[config.mk]
export PLATFORM = asap7
export DESIGN_NAME = hazard_sequencer_flat
export DESIGN_NICKNAME = d
export VERILOG_FILES = /design/src/rtl/hazard_sequencer_if.sv /design/src/rtl/hazard_sequencer.sv /design/src/flat_wrapper.sv
export SDC_FILE = /design/constraint.sdc
export NUM_CORES = 1
export LEC_CHECK = 0
export ABC_AREA = 1
export BUFFER_PORTS_ARGS = -buffer_cell BUFx2_ASAP7_75t_R
export CAP_MARGIN = 20
export CORE_MARGIN = 1.2
export CORE_UTILIZATION = 60
export CORNER = TC
export CTS_CLUSTER_DIAMETER = 50
export DETAILED_ROUTE_END_ITERATION = 10
export GPL_TIMING_DRIVEN = 0
export PLACE_DENSITY = 0.85
export SLEW_MARGIN = 20
export SYNTH_ARGS = -nofsm -noshare
export SYNTH_HDL_FRONTEND = slang
export SYNTH_SLANG_ARGS = --single-unit
[constraint.sdc]
# times in ps, capacitances in fF
create_clock -name clk -period 690 [get_ports clk]
set_clock_uncertainty 15 [all_clocks]
set_input_delay 103.5 -clock clk [delete_from_list [all_inputs] [get_ports clk]]
set_output_delay 103.5 -clock clk [all_outputs]
set_load 0.5 [all_outputs]
[src/rtl/hazard_sequencer_if.sv]
// Pipeline hazard control bus: hazard sources in, per-stage stall/flush controls
// and performance counters out.
interface hazard_sequencer_if #(
  parameter int unsigned CNT_W = 32
);
  logic             i_ic_valid;
  logic             i_dc_stall;
  logic             i_ex_mispredict;
  logic             i_ex_is_load;
  logic             i_ex_uses_rw;
  logic [4:0]       i_ex_rw_addr;
  logic             i_dec_uses_rs;
  logic             i_dec_uses_rt;
  logic [4:0]       i_dec_rs_addr;
  logic [4:0]       i_dec_rt_addr;
  logic             i_clr_counters;
  logic             o_if_stall;
  logic             o_i2d_stall;
  logic             o_i2d_flush;
  logic             o_d2e_stall;
  logic             o_d2e_flush;
  logic             o_e2m_stall;
  logic             o_e2m_flush;
  logic             o_m2w_stall;
  logic             o_m2w_flush;
  logic             o_redirect;
  logic [CNT_W-1:0] o_stall_cycles;
  logic [CNT_W-1:0] o_flush_events;

  modport master (
    output i_ic_valid, i_dc_stall, i_ex_mispredict, i_ex_is_load, i_ex_uses_rw,
           i_ex_rw_addr, i_dec_uses_rs, i_dec_uses_rt, i_dec_rs_addr, i_dec_rt_addr,
           i_clr_counters,
    input  o_if_stall, o_i2d_stall, o_i2d_flush, o_d2e_stall, o_d2e_flush, o_e2m_stall,
           o_e2m_flush, o_m2w_stall, o_m2w_flush, o_redirect, o_stall_cycles,
           o_flush_events
  );

  modport slave (
    input  i_ic_valid, i_dc_stall, i_ex_mispredict, i_ex_is_load, i_ex_uses_rw,
           i_ex_rw_addr, i_dec_uses_rs, i_dec_uses_rt, i_dec_rs_addr, i_dec_rt_addr,
           i_clr_counters,
    output o_if_stall, o_i2d_stall, o_i2d_flush, o_d2e_stall, o_d2e_flush, o_e2m_stall,
           o_e2m_flush, o_m2w_stall, o_m2w_flush, o_redirect, o_stall_cycles,
           o_flush_events
  );
endinterface

[src/rtl/hazard_sequencer.sv]
// Five-stage pipeline hazard sequencer: prioritised stall/flush/redirect control
// with saturating stall-cycle and redirect counters.
module hazard_sequencer #(
  parameter int unsigned CNT_W = 32
) (
  input logic               clk,
  input logic               rst_n,
  hazard_sequencer_if.slave bus
);

  typedef enum logic [1:0] {StRun, StMemWait, StRecover} state_e;

  state_e           state_q, state_d;
  logic             mp_pend_q, mp_pend_d;
  logic [CNT_W-1:0] stall_cycles_q, stall_cycles_d;
  logic [CNT_W-1:0] flush_events_q, flush_events_d;

  logic lu;
  logic if_stall, i2d_stall, i2d_flush, d2e_stall, d2e_flush;
  logic e2m_stall, e2m_flush, m2w_stall, m2w_flush, redirect;

  assign lu = bus.i_ex_is_load & bus.i_ex_uses_rw & (bus.i_ex_rw_addr != 5'd0) &
              ((bus.i_dec_uses_rs & (bus.i_dec_rs_addr == bus.i_ex_rw_addr)) |
               (bus.i_dec_uses_rt & (bus.i_dec_rt_addr == bus.i_ex_rw_addr)));

  always_comb begin
    if_stall  = 1'b0;
    i2d_stall = 1'b0;
    i2d_flush = 1'b0;
    d2e_stall = 1'b0;
    d2e_flush = 1'b0;
    e2m_stall = 1'b0;
    e2m_flush = 1'b0;
    m2w_stall = 1'b0;
    m2w_flush = 1'b0;
    redirect  = 1'b0;
    state_d   = StRun;
    mp_pend_d = mp_pend_q;
    // Outputs drop the moment reset asserts, without waiting for a clock edge.
    if (rst_n) begin
      if (bus.i_dc_stall) begin
        if_stall  = 1'b1;
        i2d_stall = 1'b1;
        d2e_stall = 1'b1;
        e2m_stall = 1'b1;
        m2w_flush = 1'b1;
        state_d   = StMemWait;
        if (bus.i_ex_mispredict) mp_pend_d = 1'b1;
      end else if (bus.i_ex_mispredict || mp_pend_q) begin
        redirect  = 1'b1;
        i2d_flush = 1'b1;
        d2e_flush = 1'b1;
        mp_pend_d = 1'b0;
        state_d   = StRecover;
      end else if (state_q == StRecover) begin
        // The synchronous i-cache still hands back the wrong-path word this cycle.
        i2d_flush = 1'b1;
      end else if (lu) begin
        if_stall  = 1'b1;
        i2d_stall = 1'b1;
        d2e_flush = 1'b1;
      end else if (!bus.i_ic_valid) begin
        if_stall  = 1'b1;
        i2d_flush = 1'b1;
      end
    end
  end

  always_comb begin
    stall_cycles_d = stall_cycles_q;
    flush_events_d = flush_events_q;
    if (bus.i_clr_counters) begin
      stall_cycles_d = '0;
      flush_events_d = '0;
    end else begin
      if (if_stall && (stall_cycles_q != '1)) stall_cycles_d = stall_cycles_q + CNT_W'(1);
      if (redirect && (flush_events_q != '1)) flush_events_d = flush_events_q + CNT_W'(1);
    end
  end

  always_ff @(posedge clk or negedge rst_n) begin
    if (!rst_n) begin
      state_q        <= StRun;
      mp_pend_q      <= 1'b0;
      stall_cycles_q <= '0;
      flush_events_q <= '0;
    end else begin
      state_q        <= state_d;
      mp_pend_q      <= mp_pend_d;
      stall_cycles_q <= stall_cycles_d;
      flush_events_q <= flush_events_d;
    end
  end

  assign bus.o_if_stall     = if_stall;
  assign bus.o_i2d_stall    = i2d_stall;
  assign bus.o_i2d_flush    = i2d_flush;
  assign bus.o_d2e_stall    = d2e_stall;
  assign bus.o_d2e_flush    = d2e_flush;
  assign bus.o_e2m_stall    = e2m_stall;
  assign bus.o_e2m_flush    = e2m_flush;
  assign bus.o_m2w_stall    = m2w_stall;
  assign bus.o_m2w_flush    = m2w_flush;
  assign bus.o_redirect     = redirect;
  assign bus.o_stall_cycles = stall_cycles_q;
  assign bus.o_flush_events = flush_events_q;

endmodule

[src/flat_wrapper.sv]
// flat-port wrapper written by rule: the top's interface ports become plain ports
module hazard_sequencer_flat 
#(
  parameter int unsigned CNT_W = 32
)
  (clk, rst_n, bus_i_ic_valid, bus_i_dc_stall, bus_i_ex_mispredict, bus_i_ex_is_load, bus_i_ex_uses_rw, bus_i_ex_rw_addr, bus_i_dec_uses_rs, bus_i_dec_uses_rt, bus_i_dec_rs_addr, bus_i_dec_rt_addr, bus_i_clr_counters, bus_o_if_stall, bus_o_i2d_stall, bus_o_i2d_flush, bus_o_d2e_stall, bus_o_d2e_flush, bus_o_e2m_stall, bus_o_e2m_flush, bus_o_m2w_stall, bus_o_m2w_flush, bus_o_redirect, bus_o_stall_cycles, bus_o_flush_events);
  hazard_sequencer_if #(.CNT_W(CNT_W)) bus_i ();
  input logic clk;
  input logic rst_n;
  input wire logic [$bits(bus_i.i_ic_valid)-1:0] bus_i_ic_valid;
  input wire logic [$bits(bus_i.i_dc_stall)-1:0] bus_i_dc_stall;
  input wire logic [$bits(bus_i.i_ex_mispredict)-1:0] bus_i_ex_mispredict;
  input wire logic [$bits(bus_i.i_ex_is_load)-1:0] bus_i_ex_is_load;
  input wire logic [$bits(bus_i.i_ex_uses_rw)-1:0] bus_i_ex_uses_rw;
  input wire logic [$bits(bus_i.i_ex_rw_addr)-1:0] bus_i_ex_rw_addr;
  input wire logic [$bits(bus_i.i_dec_uses_rs)-1:0] bus_i_dec_uses_rs;
  input wire logic [$bits(bus_i.i_dec_uses_rt)-1:0] bus_i_dec_uses_rt;
  input wire logic [$bits(bus_i.i_dec_rs_addr)-1:0] bus_i_dec_rs_addr;
  input wire logic [$bits(bus_i.i_dec_rt_addr)-1:0] bus_i_dec_rt_addr;
  input wire logic [$bits(bus_i.i_clr_counters)-1:0] bus_i_clr_counters;
  output wire logic [$bits(bus_i.o_if_stall)-1:0] bus_o_if_stall;
  output wire logic [$bits(bus_i.o_i2d_stall)-1:0] bus_o_i2d_stall;
  output wire logic [$bits(bus_i.o_i2d_flush)-1:0] bus_o_i2d_flush;
  output wire logic [$bits(bus_i.o_d2e_stall)-1:0] bus_o_d2e_stall;
  output wire logic [$bits(bus_i.o_d2e_flush)-1:0] bus_o_d2e_flush;
  output wire logic [$bits(bus_i.o_e2m_stall)-1:0] bus_o_e2m_stall;
  output wire logic [$bits(bus_i.o_e2m_flush)-1:0] bus_o_e2m_flush;
  output wire logic [$bits(bus_i.o_m2w_stall)-1:0] bus_o_m2w_stall;
  output wire logic [$bits(bus_i.o_m2w_flush)-1:0] bus_o_m2w_flush;
  output wire logic [$bits(bus_i.o_redirect)-1:0] bus_o_redirect;
  output wire logic [$bits(bus_i.o_stall_cycles)-1:0] bus_o_stall_cycles;
  output wire logic [$bits(bus_i.o_flush_events)-1:0] bus_o_flush_events;
  assign bus_i.i_ic_valid = bus_i_ic_valid;
  assign bus_i.i_dc_stall = bus_i_dc_stall;
  assign bus_i.i_ex_mispredict = bus_i_ex_mispredict;
  assign bus_i.i_ex_is_load = bus_i_ex_is_load;
  assign bus_i.i_ex_uses_rw = bus_i_ex_uses_rw;
  assign bus_i.i_ex_rw_addr = bus_i_ex_rw_addr;
  assign bus_i.i_dec_uses_rs = bus_i_dec_uses_rs;
  assign bus_i.i_dec_uses_rt = bus_i_dec_uses_rt;
  assign bus_i.i_dec_rs_addr = bus_i_dec_rs_addr;
  assign bus_i.i_dec_rt_addr = bus_i_dec_rt_addr;
  assign bus_i.i_clr_counters = bus_i_clr_counters;
  assign bus_o_if_stall = bus_i.o_if_stall;
  assign bus_o_i2d_stall = bus_i.o_i2d_stall;
  assign bus_o_i2d_flush = bus_i.o_i2d_flush;
  assign bus_o_d2e_stall = bus_i.o_d2e_stall;
  assign bus_o_d2e_flush = bus_i.o_d2e_flush;
  assign bus_o_e2m_stall = bus_i.o_e2m_stall;
  assign bus_o_e2m_flush = bus_i.o_e2m_flush;
  assign bus_o_m2w_stall = bus_i.o_m2w_stall;
  assign bus_o_m2w_flush = bus_i.o_m2w_flush;
  assign bus_o_redirect = bus_i.o_redirect;
  assign bus_o_stall_cycles = bus_i.o_stall_cycles;
  assign bus_o_flush_events = bus_i.o_flush_events;
  hazard_sequencer #(.CNT_W(CNT_W)) u_core (.clk(clk), .rst_n(rst_n), .bus(bus_i));
endmodule
==> impl_metrics.toml, run 1 <==
[setup_path]
crit_type = "in -> reg"
startpoint_type = "input pin"
arrival_ps = 556
worst-path-buf-inv = 6
cells_traversed_along_the_worst_timing_path = "BUFx3 > INVx1 > NOR2x1 > INVx1 > NOR2x1 > INVx1 > AOI21x1 > NOR2x2 > INVx4 > BUFx12f > OAI22x1"
critPathSlowestCell = "BUFx3_ASAP7_75t_R"
crit_fanout = 70
cp_slowest_stage_delay_ps = 87
worst_path_most_repeated_cell = "INVx1_ASAP7_75t_R"
worst-endpoint-required_ps = 731
cpLargestDelayFamily = "buffers and inverters"
endpoint_kind = "flip-flop"

[floorplan]
io_pins = 99
fp.dieH_um = 13.69
fp.dieW_um = 13.69
starting_utilization_of_the_core_area_pct = 61.47
design.core.area_um2 = 124.3
std_cell_rows = 41
die_area_um2 = 187.3

[clock_tree]
worstSkewPairLatency_ps = 66
ctsHoldBuffers = 0
cts_buffers = 9
clk_pin_slew_ps = 24
cts_max_level = 3
cts_tree = "built"
cts_buffer_depth = 2
clock-sinks = 67
cts_setup_buffers = 0
clockRootBuffer = "BUFx4_ASAP7_75t_R"
cts_resized = 0

[synthesis]
yosysWarnings = 1
synth-simple-area-share_pct = 34.09
yosysSeqAreaShare_pct = 33.23
synth-adder-area-share_pct = 0
ys.flop_type = "DFFASRHQNx1_ASAP7_75t_R"
synth_compound_area_share_pct = 16.46
netlist_area_um2 = 76.43
synthXorXnorAreaFrac_pct = 7.764
synth_cell_type_count = 32
async_flop_share_pct = 100.0
dominant_combinational_cell_family_by_area_after_synthesis = "simple AND/OR/NAND/NOR gates"
syn-mean-instance-area_um2 = 0.1304
synth-seq-cells = 67
syn_inst = 586

[finish]
final_core_util_pct = 72.85
sequential_cell_area_um2 = 25.40
filler_cell_count = 654
flow.area_growth_from_synthesis_pct = 18.52
design.final.nets = 784
antenna_cells = 0
fin_cells = 846
area_occupied_by_multi_input_gates_um2 = 44.57
drive_gt1_share_pct = 27.36

[detailed_routing]
dr_total_vias = 5618
ant_nets = 0
vias_per_cell = 6.641
drt_drc = 0
totalWireLength_um = 1572
number_of_detailed_routing_iterations_run_before_antenna_repair = 3
routed_wire_length_per_instance_um = 1.858
drtIter0Drc = 101

[grt]
global_route.usage.total_pct = 10.40
wire_length_of_the_first_global_routing_pass_um = 2580
grt_max_degree = 71
first_global_vias = 5349
global_route.overflow_total = 0

[sta]
final_min_period_over_clock_period_pct = 74.57
timing.final.ws_setup_ps = 175.4
report.final.hold_viol_count = 0
report.final.setup_viol = 0
setup_total_negative_slack_ps = 0
maxSlewViolCount = 0
worst_pin_slew_ps = 212.5
min_period_ps = 514.6
maxSlewHeadroom_pct = 33.58
rsz0062_at_grt = "false"
max_clock_freq_mhz = 1943

[power_and_ir_drop]
ir_drop_mv = 1.985
report.power.total_uw = 198.5
cellPowerDensity_nw_per_um2 = 2191
leakagePower_uw = 0.06700

[status]
run_status = "finished, final reports clean"

[placement]
preCtsSetupSlack_ps = 117.3
last_weighted_congestion_value_of_the_routability_driven_placer = 0.5634
place_inst = 830
portBuffers = 95
hpwlAfterDp_um = 1226

[hold_path]
timing.hold.worst.class = "reg -> reg"

[job]
max-cap-violations = 0
where the power goes:
| part | total [uW] | internal (uW) | switching, uW |
|---|---|---|---|
| sequential | 71.0 | 67.7 | 3.31 |
| clock | 83.1 | 34.3 | 48.8 |
| combinational | 44.4 | 15.7 | 28.6 |
| total | 198 | 118 | 80.7 |
final cells by class:
type                       count  area share [%]
tap                           82           2.640
clock buffer                  10           1.239
timing repair buffer          95           7.661
buffer                        21           1.964
multi-input combinational    393           49.20
tie                           69           3.332
inverter                     103           5.070
sequential                    67           28.04
clock inverter                 6          0.8531
through the flow:
step           hold slack [ps]  cell area (um^2)
2_1_floorplan            43.31             79.36
3_3_place_gp             45.02             88.68
3_5_place_dp             46.61             88.69
4_1_cts                  46.24             90.59
5_1_grt                  47.39             90.59
6_report                 46.05             90.59
state kept, by name, summed over array words and instances (netlist names):
signal	cells
u_core.state_q	2
u_core.mp_pend_q	1
u_core.bus.o_flush_events	32
u_core.bus.o_stall_cycles	32
final timing paths:
check	cells after the start	from	to	slack, ps
worst max-delay path	11	rst_n	u_core.bus.o_flush_events[10]$_DFFE_PN0P_	175
worst min-delay path	1	u_core.bus.o_flush_events[3]$_DFFE_PN0P_	u_core.bus.o_flush_events[3]$_DFFE_PN0P_	46
worst max register to register	12	u_core.bus.o_flush_events[0]$_DFFE_PN0P_	u_core.bus.o_flush_events[10]$_DFFE_PN0P_	246
worst min register to register	1	u_core.bus.o_flush_events[3]$_DFFE_PN0P_	u_core.bus.o_flush_events[3]$_DFFE_PN0P_	46
max in group asynchronous	1	rst_n	u_core.bus.o_stall_cycles[30]$_DFFE_PN0P_	556
min in group asynchronous	1	rst_n	u_core.bus.o_flush_events[23]$_DFFE_PN0P_	57
layer usage:
layer	vias up	GRT usage (%)	wire length [um]
M4	64	3.395	173
M5	0	3.355	52
M7	-	0	0
M1	2130	-	-
M3	380	21.23	797
M2	3044	22.87	549
M6	0	0	0
cell usage after synthesis (2+ instances only):
library cell             number  area share, %
INVx1_ASAP7_75t_R            99            5.7
NAND2x1_ASAP7_75t_R          76            8.7
DFFASRHQNx1_ASAP7_75t_R      67             33
NOR2x1_ASAP7_75t_R           63            7.2
AOI21x1_ASAP7_75t_R          38            5.8
NAND3x1_ASAP7_75t_R          35            7.3
OAI21x1_ASAP7_75t_R          35            5.3
XOR2x2_ASAP7_75t_R           31            6.5
AND3x1_ASAP7_75t_R           22            2.5
AND2x2_ASAP7_75t_R           18            2.1
BUFx2_ASAP7_75t_R            16            1.5
AO21x1_ASAP7_75t_R           12            1.4
OAI22x1_ASAP7_75t_R          12            2.3
NOR3x1_ASAP7_75t_R           11            2.3
OA21x2_ASAP7_75t_R            7           0.93
AND4x1_ASAP7_75t_R            6           0.80
XNOR2x2_ASAP7_75t_R           6            1.3
OR4x1_ASAP7_75t_R             5           0.67
BUFx3_ASAP7_75t_R             4           0.46
NOR2x2_ASAP7_75t_R            4           0.76
AOI22x1_ASAP7_75t_R           3           0.57
INVx2_ASAP7_75t_R             3           0.23
NAND2x2_ASAP7_75t_R           3           0.57
NAND3x2_ASAP7_75t_R           2           0.76
logic make-up after synthesis:
family                    after synthesis
xor gates and xnor gates               37
other                                   2
buffers and inverters                 124
AOI/OAI and AO/OA                     108
DFF                                    67
and+or+nand+nor                       248
layout by cell type, fill, tap and decap left out, types with 3 or more instances in the layout:
cell,instances
AND3x1_ASAP7_75t_R,22
BUFx2_ASAP7_75t_R,110
INVx1_ASAP7_75t_R,99
NOR2x1_ASAP7_75t_R,63
OR4x1_ASAP7_75t_R,5
AOI21x1_ASAP7_75t_R,38
XOR2x2_ASAP7_75t_R,31
AO21x1_ASAP7_75t_R,12
OA21x2_ASAP7_75t_R,7
BUFx4_ASAP7_75t_R,9
TIEHIx1_ASAP7_75t_R,67
NOR3x1_ASAP7_75t_R,11
NAND2x2_ASAP7_75t_R,3
XNOR2x2_ASAP7_75t_R,6
NAND3x1_ASAP7_75t_R,35
OAI22x1_ASAP7_75t_R,12
OAI21x1_ASAP7_75t_R,35
NAND2x1_ASAP7_75t_R,76
AOI22x1_ASAP7_75t_R,3
DFFASRHQNx1_ASAP7_75t_R,67
AND4x1_ASAP7_75t_R,6
INVx4_ASAP7_75t_R,3
NOR2x2_ASAP7_75t_R,4
BUFx3_ASAP7_75t_R,5
INVx2_ASAP7_75t_R,3
AND2x2_ASAP7_75t_R,18
Power figures use the tool's default switching activity.
==> run 2: changes to the inputs <==
Settings changed: CORE_UTILIZATION 60 to 58, PLACE_DENSITY 0.85 to 0.83.
Clock period 690 ps to 475 ps, I/O delays scaled along.
==> run 2 against run 1 <==
  * Sequential cell count unchanged
  * Clock power up 35%
  * Design area up 0.21%
==> impl_metrics.toml, run 2 (same netlist as run 1, synthesis figures left out) <==
[status]
run_status = "finished, final reports clean"

[floorplan]
starting_utilization_of_the_core_area_pct = 60.59
design.core.area_um2 = 126.1
io_pins = 99
fp.dieW_um = 13.88
std_cell_rows = 41
die_area_um2 = 192.6
fp.dieH_um = 13.88

[finish]
design.final.nets = 787
layout.cells.most_common = "BUFx2_ASAP7_75t_R"
flow.area_growth_from_synthesis_pct = 18.77
antenna_cells = 0
layout.cells.most_common_list = "BUFx2_ASAP7_75t_R, INVx1_ASAP7_75t_R, NAND2x1_ASAP7_75t_R"
drive_gt1_share_pct = 27.64

[detailed_routing]
topRoutingLayerUsed = "M5"
detailroute.wirelength.m3_um = 775
number_of_detailed_routing_iterations_run_before_antenna_repair = 4
wl_m2_um = 532
drt_drc = 0
routed_wire_length_per_instance_um = 1.813
drtIter0Drc = 62
vias_per_cell = 6.636
m4RoutedLength_um = 177
totalWireLength_um = 1539
ant_nets = 0
dr_total_vias = 5634

[sta]
maxSlewHeadroom_pct = 45.82
final_min_period_over_clock_period_pct = 90.30
report.final.hold_viol_count = 0
report.final.setup_viol = 0
min_period_ps = 428.9
hold_ws_ps = 18.39
maxSlewViolCount = 0
rsz0062_at_grt = "false"
worst_pin_slew_ps = 173.4
max_clock_freq_mhz = 2331

[grt]
global_route.overflow_total = 0
first_global_vias = 5287
global_route.usage.total_pct = 9.901
grt_max_degree = 71
wire_length_of_the_first_global_routing_pass_um = 2510

[placement]
hpwlAfterDp_um = 1200
last_weighted_congestion_value_of_the_routability_driven_placer = 0.5830
portBuffers = 95

[clock_tree]
clock-sinks = 67
clockRootBuffer = "BUFx4_ASAP7_75t_R"
cts_max_level = 3
clk_pin_slew_ps = 25
cts_tree = "built"
cts_buffers = 9
cts_buffer_depth = 2
worstSkewPairLatency_ps = 64

[setup_path]
cpLargestDelayFamily = "simple AND/OR/NAND/NOR gates"
endpoint_kind = "flip-flop"
arrival_ps = 471
startpoint_type = "flip-flop"
reg2reg_depth = 10
critPathSlowestCell = "DFFASRHQNx1_ASAP7_75t_R"
worst-path-buf-inv = 1
worst-endpoint-required_ps = 518
cp_slowest_stage_delay_ps = 77
crit_fanout = 10
crit_cells = 10
cells_traversed_along_the_worst_timing_path = "NOR2x1 > NAND3x1 > NOR3x1 > NAND3x2 > NOR2x1 > NAND2x1 > OAI21x1 > BUFx3 > NAND2x1 > OAI21x1"
crit_type = "reg -> reg"

[power_and_ir_drop]
ir_drop_mv = 1.347
leakagePower_uw = 0.06731
report.power.total_uw = 280.2
cellPowerDensity_nw_per_um2 = 3087

[hold_path]
timing.hold.worst.class = "in -> async"

[job]
max-cap-violations = 0
## run 2: cell count changes in the layout (fill, tap and decap cells not counted)
cell                change
BUFx10_ASAP7_75t_R      -1
BUFx3_ASAP7_75t_R       +1
INVx4_ASAP7_75t_R       +1
BUFx4_ASAP7_75t_R       +1
INVx3_ASAP7_75t_R       +1
INVx5_ASAP7_75t_R       -1
BUFx6f_ASAP7_75t_R      +1
## run 2: path summary, 6_finish.rpt
check	startpoint	to	slack (ps)
max	u_core.bus.o_stall_cycles[0]$_DFFE_PN0P_	u_core.bus.o_stall_cycles[22]$_DFFE_PN0P_	46
max in group asynchronous	rst_n	u_core.bus.o_flush_events[12]$_DFFE_PN0P_	381
max reg2reg	u_core.bus.o_stall_cycles[0]$_DFFE_PN0P_	u_core.bus.o_stall_cycles[22]$_DFFE_PN0P_	46
min in group clk	bus_i_dc_stall	u_core.state_q[0]$_DFF_PN0_	20
min	rst_n	u_core.bus.o_stall_cycles[3]$_DFFE_PN0P_	18
min reg2reg	u_core.bus.o_flush_events[10]$_DFFE_PN0P_	u_core.bus.o_flush_events[10]$_DFFE_PN0P_	45
## run 2: layer usage
metal / up-vias / GRT usage, %
M6: 0 / 0
M2: 3032 / 21.53
M1: 2136 / -
M7: - / 0
M4: 62 / 3.350
M5: 0 / 3.264
M3: 404 / 20.33
## run 2: timing repair
action                     in CTS  in global routing
hold buffers                    0                  0
setup endpoints to repair       0                 20
hold endpoints to repair        0                  0
setup buffers                   0                  3
resized for setup               0                  1
## run 2: report_power, final
| part | internal (uW) | leakage, uW | switching [uW] | total (uW) |
|---|---|---|---|---|
| Sequential | 98.3 | 0.00958 | 4.70 | 103 |
| Clock | 41.6 | 0.00180 | 70.5 | 112 |
| Combinational | 23.5 | 0.0559 | 41.5 | 65.1 |
| Total | 163 | 0.0673 | 117 | 280 |
## run 2: stage by stage
| stage | setup slack [ps] | TNS [ps] | std cells | cell area, um^2 | util (%) |
|---|---|---|---|---|---|
| floorplan | 79.66 | 0 | 653 | 79.36 | - |
| global placement | -106.5 | -2760 | 830 | 88.68 | 70.30 |
| detailed placement | -61.20 | -1426 | 830 | 88.69 | 70.32 |
| CTS | 4.883 | 0 | 846 | 90.44 | 71.70 |
| global route | 32.35 | 0 | 849 | 90.78 | 71.97 |
| finish | 46.08 | 0 | 849 | 90.78 | 71.97 |
## run 2: area by class of cell
type / count / area, um^2
multi-input cells: 393 / 44.57
fillers: 661 / 35.36
flip-flops and latches: 67 / 25.40
repair buffers: 98 / 7.275
inverters: 103 / 4.593
tie cells: 69 / 3.018
well taps: 82 / 2.391
plain buffers: 21 / 1.779
clock buffers: 9 / 0.9185
clock inverters: 7 / 0.8311
==> run 3: changes to the inputs <==
Settings changed: CORE_UTILIZATION 58 to 30, CTS_CLUSTER_SIZE from default to 20, PLACE_DENSITY 0.83 to default, RECOVER_POWER from default to 100.
==> run 3 against run 2 <==
  * Sequential share of layout area decreased by 0.48 points
  * Clock power is 18% higher
  * Sequential power barely moved
  * Cell count rose by 4.4%
  * Critical path type unchanged
  * Critical endpoint is now u_core.bus.o_stall_cycles[5]$_DFFE_PN0P_
  * Highest routed layer unchanged
==> impl_metrics.toml, run 3 (same netlist as run 1, synthesis figures left out) <==
[finish]
flow.area_growth_from_synthesis_pct = 20.85
layout.cells.most_common = "BUFx2_ASAP7_75t_R"
drive_gt1_share_pct = 27.40
postLayoutCellArea_um2 = 92.36
layout.cells.most_common_list = "BUFx2_ASAP7_75t_R, INVx1_ASAP7_75t_R, NAND2x1_ASAP7_75t_R"
fin_cells = 886
antenna_cells = 0
final_core_util_pct = 37.15
design.final.nets = 790

[setup_path]
critical_path.reg2reg.startpoint = "u_core.bus.o_stall_cycles[0]$_DFFE_PN0P_"
worst-r2r-setup-slack_ps = 31
crit_fanout = 10
arrival_ps = 486
crit_type = "reg -> reg"
endpoint_kind = "flip-flop"
cp_slowest_stage_delay_ps = 76
startpoint_type = "flip-flop"
cells_traversed_along_the_worst_timing_path = "NOR2x1 > NAND3x1 > NOR3x1 > NAND3x1 > NOR2x1 > NAND2x1 > OAI21x1 > BUFx3 > NAND2x1 > OAI21x1"
reg2reg_depth = 10
crit-reg2reg-capture = "u_core.bus.o_stall_cycles[5]$_DFFE_PN0P_"
critPathSlowestCell = "DFFASRHQNx1_ASAP7_75t_R"
worst-endpoint-required_ps = 517

[placement]
hpwlAfterDp_um = 1348
preCtsSetupSlack_ps = -44.58
last_weighted_congestion_value_of_the_routability_driven_placer = 0.5454
place_inst = 866
portBuffers = 95
place_area_um2 = 90.32

[clock_tree]
cts_buffers = 9
clk_pin_slew_ps = 22
cts_tree = "built"
worstSkewPairLatency_ps = 64
cts_max_level = 3
clock-sinks = 67
cts_buffer_depth = 2
clockRootBuffer = "BUFx4_ASAP7_75t_R"
cts_resized = 0

[grt]
wire_length_of_the_first_global_routing_pass_um = 2603
first_global_vias = 4959
global_route.overflow_total = 0
global_route.usage.total_pct = 6.063
grt_max_degree = 29

[hold_path]
timing.hold.worst.class = "in -> async"

[floorplan]
fp.dieH_um = 18.36
std_cell_rows = 58
fp.dieW_um = 18.36
starting_utilization_of_the_core_area_pct = 30.74
design.core.area_um2 = 248.6
die_area_um2 = 337.1
io_pins = 99

[sta]
min_period_ps = 444.3
timing.final.ws_setup_ps = 30.74
maxSlewViolCount = 0
worst_pin_slew_ps = 106.4
max_clock_freq_mhz = 2251
report.final.setup_viol = 0
rsz0062_at_grt = "false"
final_min_period_over_clock_period_pct = 93.53
maxSlewHeadroom_pct = 66.75
report.final.hold_viol_count = 0

[detailed_routing]
routed_wire_length_per_instance_um = 1.909
vias_per_cell = 6.179
number_of_detailed_routing_iterations_run_before_antenna_repair = 3
ant_nets = 0
dr_total_vias = 5475
totalWireLength_um = 1691
drt_drc = 0
drtIter0Drc = 111

[status]
run_status = "finished, final reports clean"

[power_and_ir_drop]
ir_drop_mv = 0.9579
cellPowerDensity_nw_per_um2 = 3267
leakagePower_uw = 0.06864
report.power.total_uw = 301.7

[job]
max-cap-violations = 0
[run 3: cell types whose count changed in the layout (fill, tap and decap cells not counted), sizes merged]
cell,before,now
INV,109,103
CKINVDC,1,0
BUF,128,138
[run 3: stage by stage]
stage	hold slack [ps]	TNS, ps
after global placement	45.93	-3463
after CTS	4.227	0
after floorplan	35.09	0
after detailed placement	45.94	-960.9
final	6.167	0
after global routing	1.834	0
[run 3: layer usage]
layer | routed length (um) | vias to the layer above | track usage [%]
M1 | - | 2143 | -
M2 | 735 | 3073 | 14.29
M3 | 785 | 200 | 11.44
M4 | 122 | 59 | 2.259
M5 | 49 | 0 | 1.782
M6 | 0 | 0 | 0
M7 | 0 | - | 0
[run 3: final cells by class]
cell class / count / area [um^2]
Inverter: 103 / 4.564
Clock buffer: 16 / 1.895
Multi-Input combinational cell: 393 / 44.38
Buffer: 21 / 1.764
Fill cell: 1297 / 156.3
Tap cell: 116 / 3.383
Sequential cell: 67 / 25.40
Tie cell: 69 / 3.018
Timing Repair Buffer: 101 / 7.961
[run 3: where the power goes]
group          total [uW]  switching [uW]  internal, uW
combinational        66.6            41.6          24.9
sequential            103            4.69          98.4
clock                 132            60.5          71.6
[run 3: worst max path at each step]
| stage | start | endpoint | cells after the start |
|---|---|---|---|
| 5_1_grt | u_core.bus.o_stall_cycles[0]$_DFFE_PN0P_ | u_core.bus.o_stall_cycles[5]$_DFFE_PN0P_ | 10 |
| 2_1_floorplan | u_core.bus.o_flush_events[0]$_DFFE_PN0P_ | u_core.bus.o_flush_events[29]$_DFFE_PN0P_ | 11 |
| 3_3_place_gp | rst_n | u_core.bus.o_flush_events[10]$_DFFE_PN0P_ | 11 |
| 6_report | u_core.bus.o_stall_cycles[0]$_DFFE_PN0P_ | u_core.bus.o_stall_cycles[5]$_DFFE_PN0P_ | 10 |
| 4_1_cts | rst_n | u_core.bus.o_flush_events[15]$_DFFE_PN0P_ | 14 |
| 3_5_place_dp | rst_n | u_core.bus.o_flush_events[18]$_DFFE_PN0P_ | 13 |
[run 3: repair_timing]
item / 4_1_cts / 5_1_grt
hold buffers: 1 / 0
endpoints found under the hold margin: 16 / 0
setup buffers: 0 / 3
setup endpoints to repair: 0 / 17
[run 3: critical path, delay by kind of cell, from the launching register on]
kind	cells	cell delay, ps
DFF	1	76
AOI/OAI and AO/OA	2	34
and+or+nand+nor	7	270
buffers and inverters	1	37
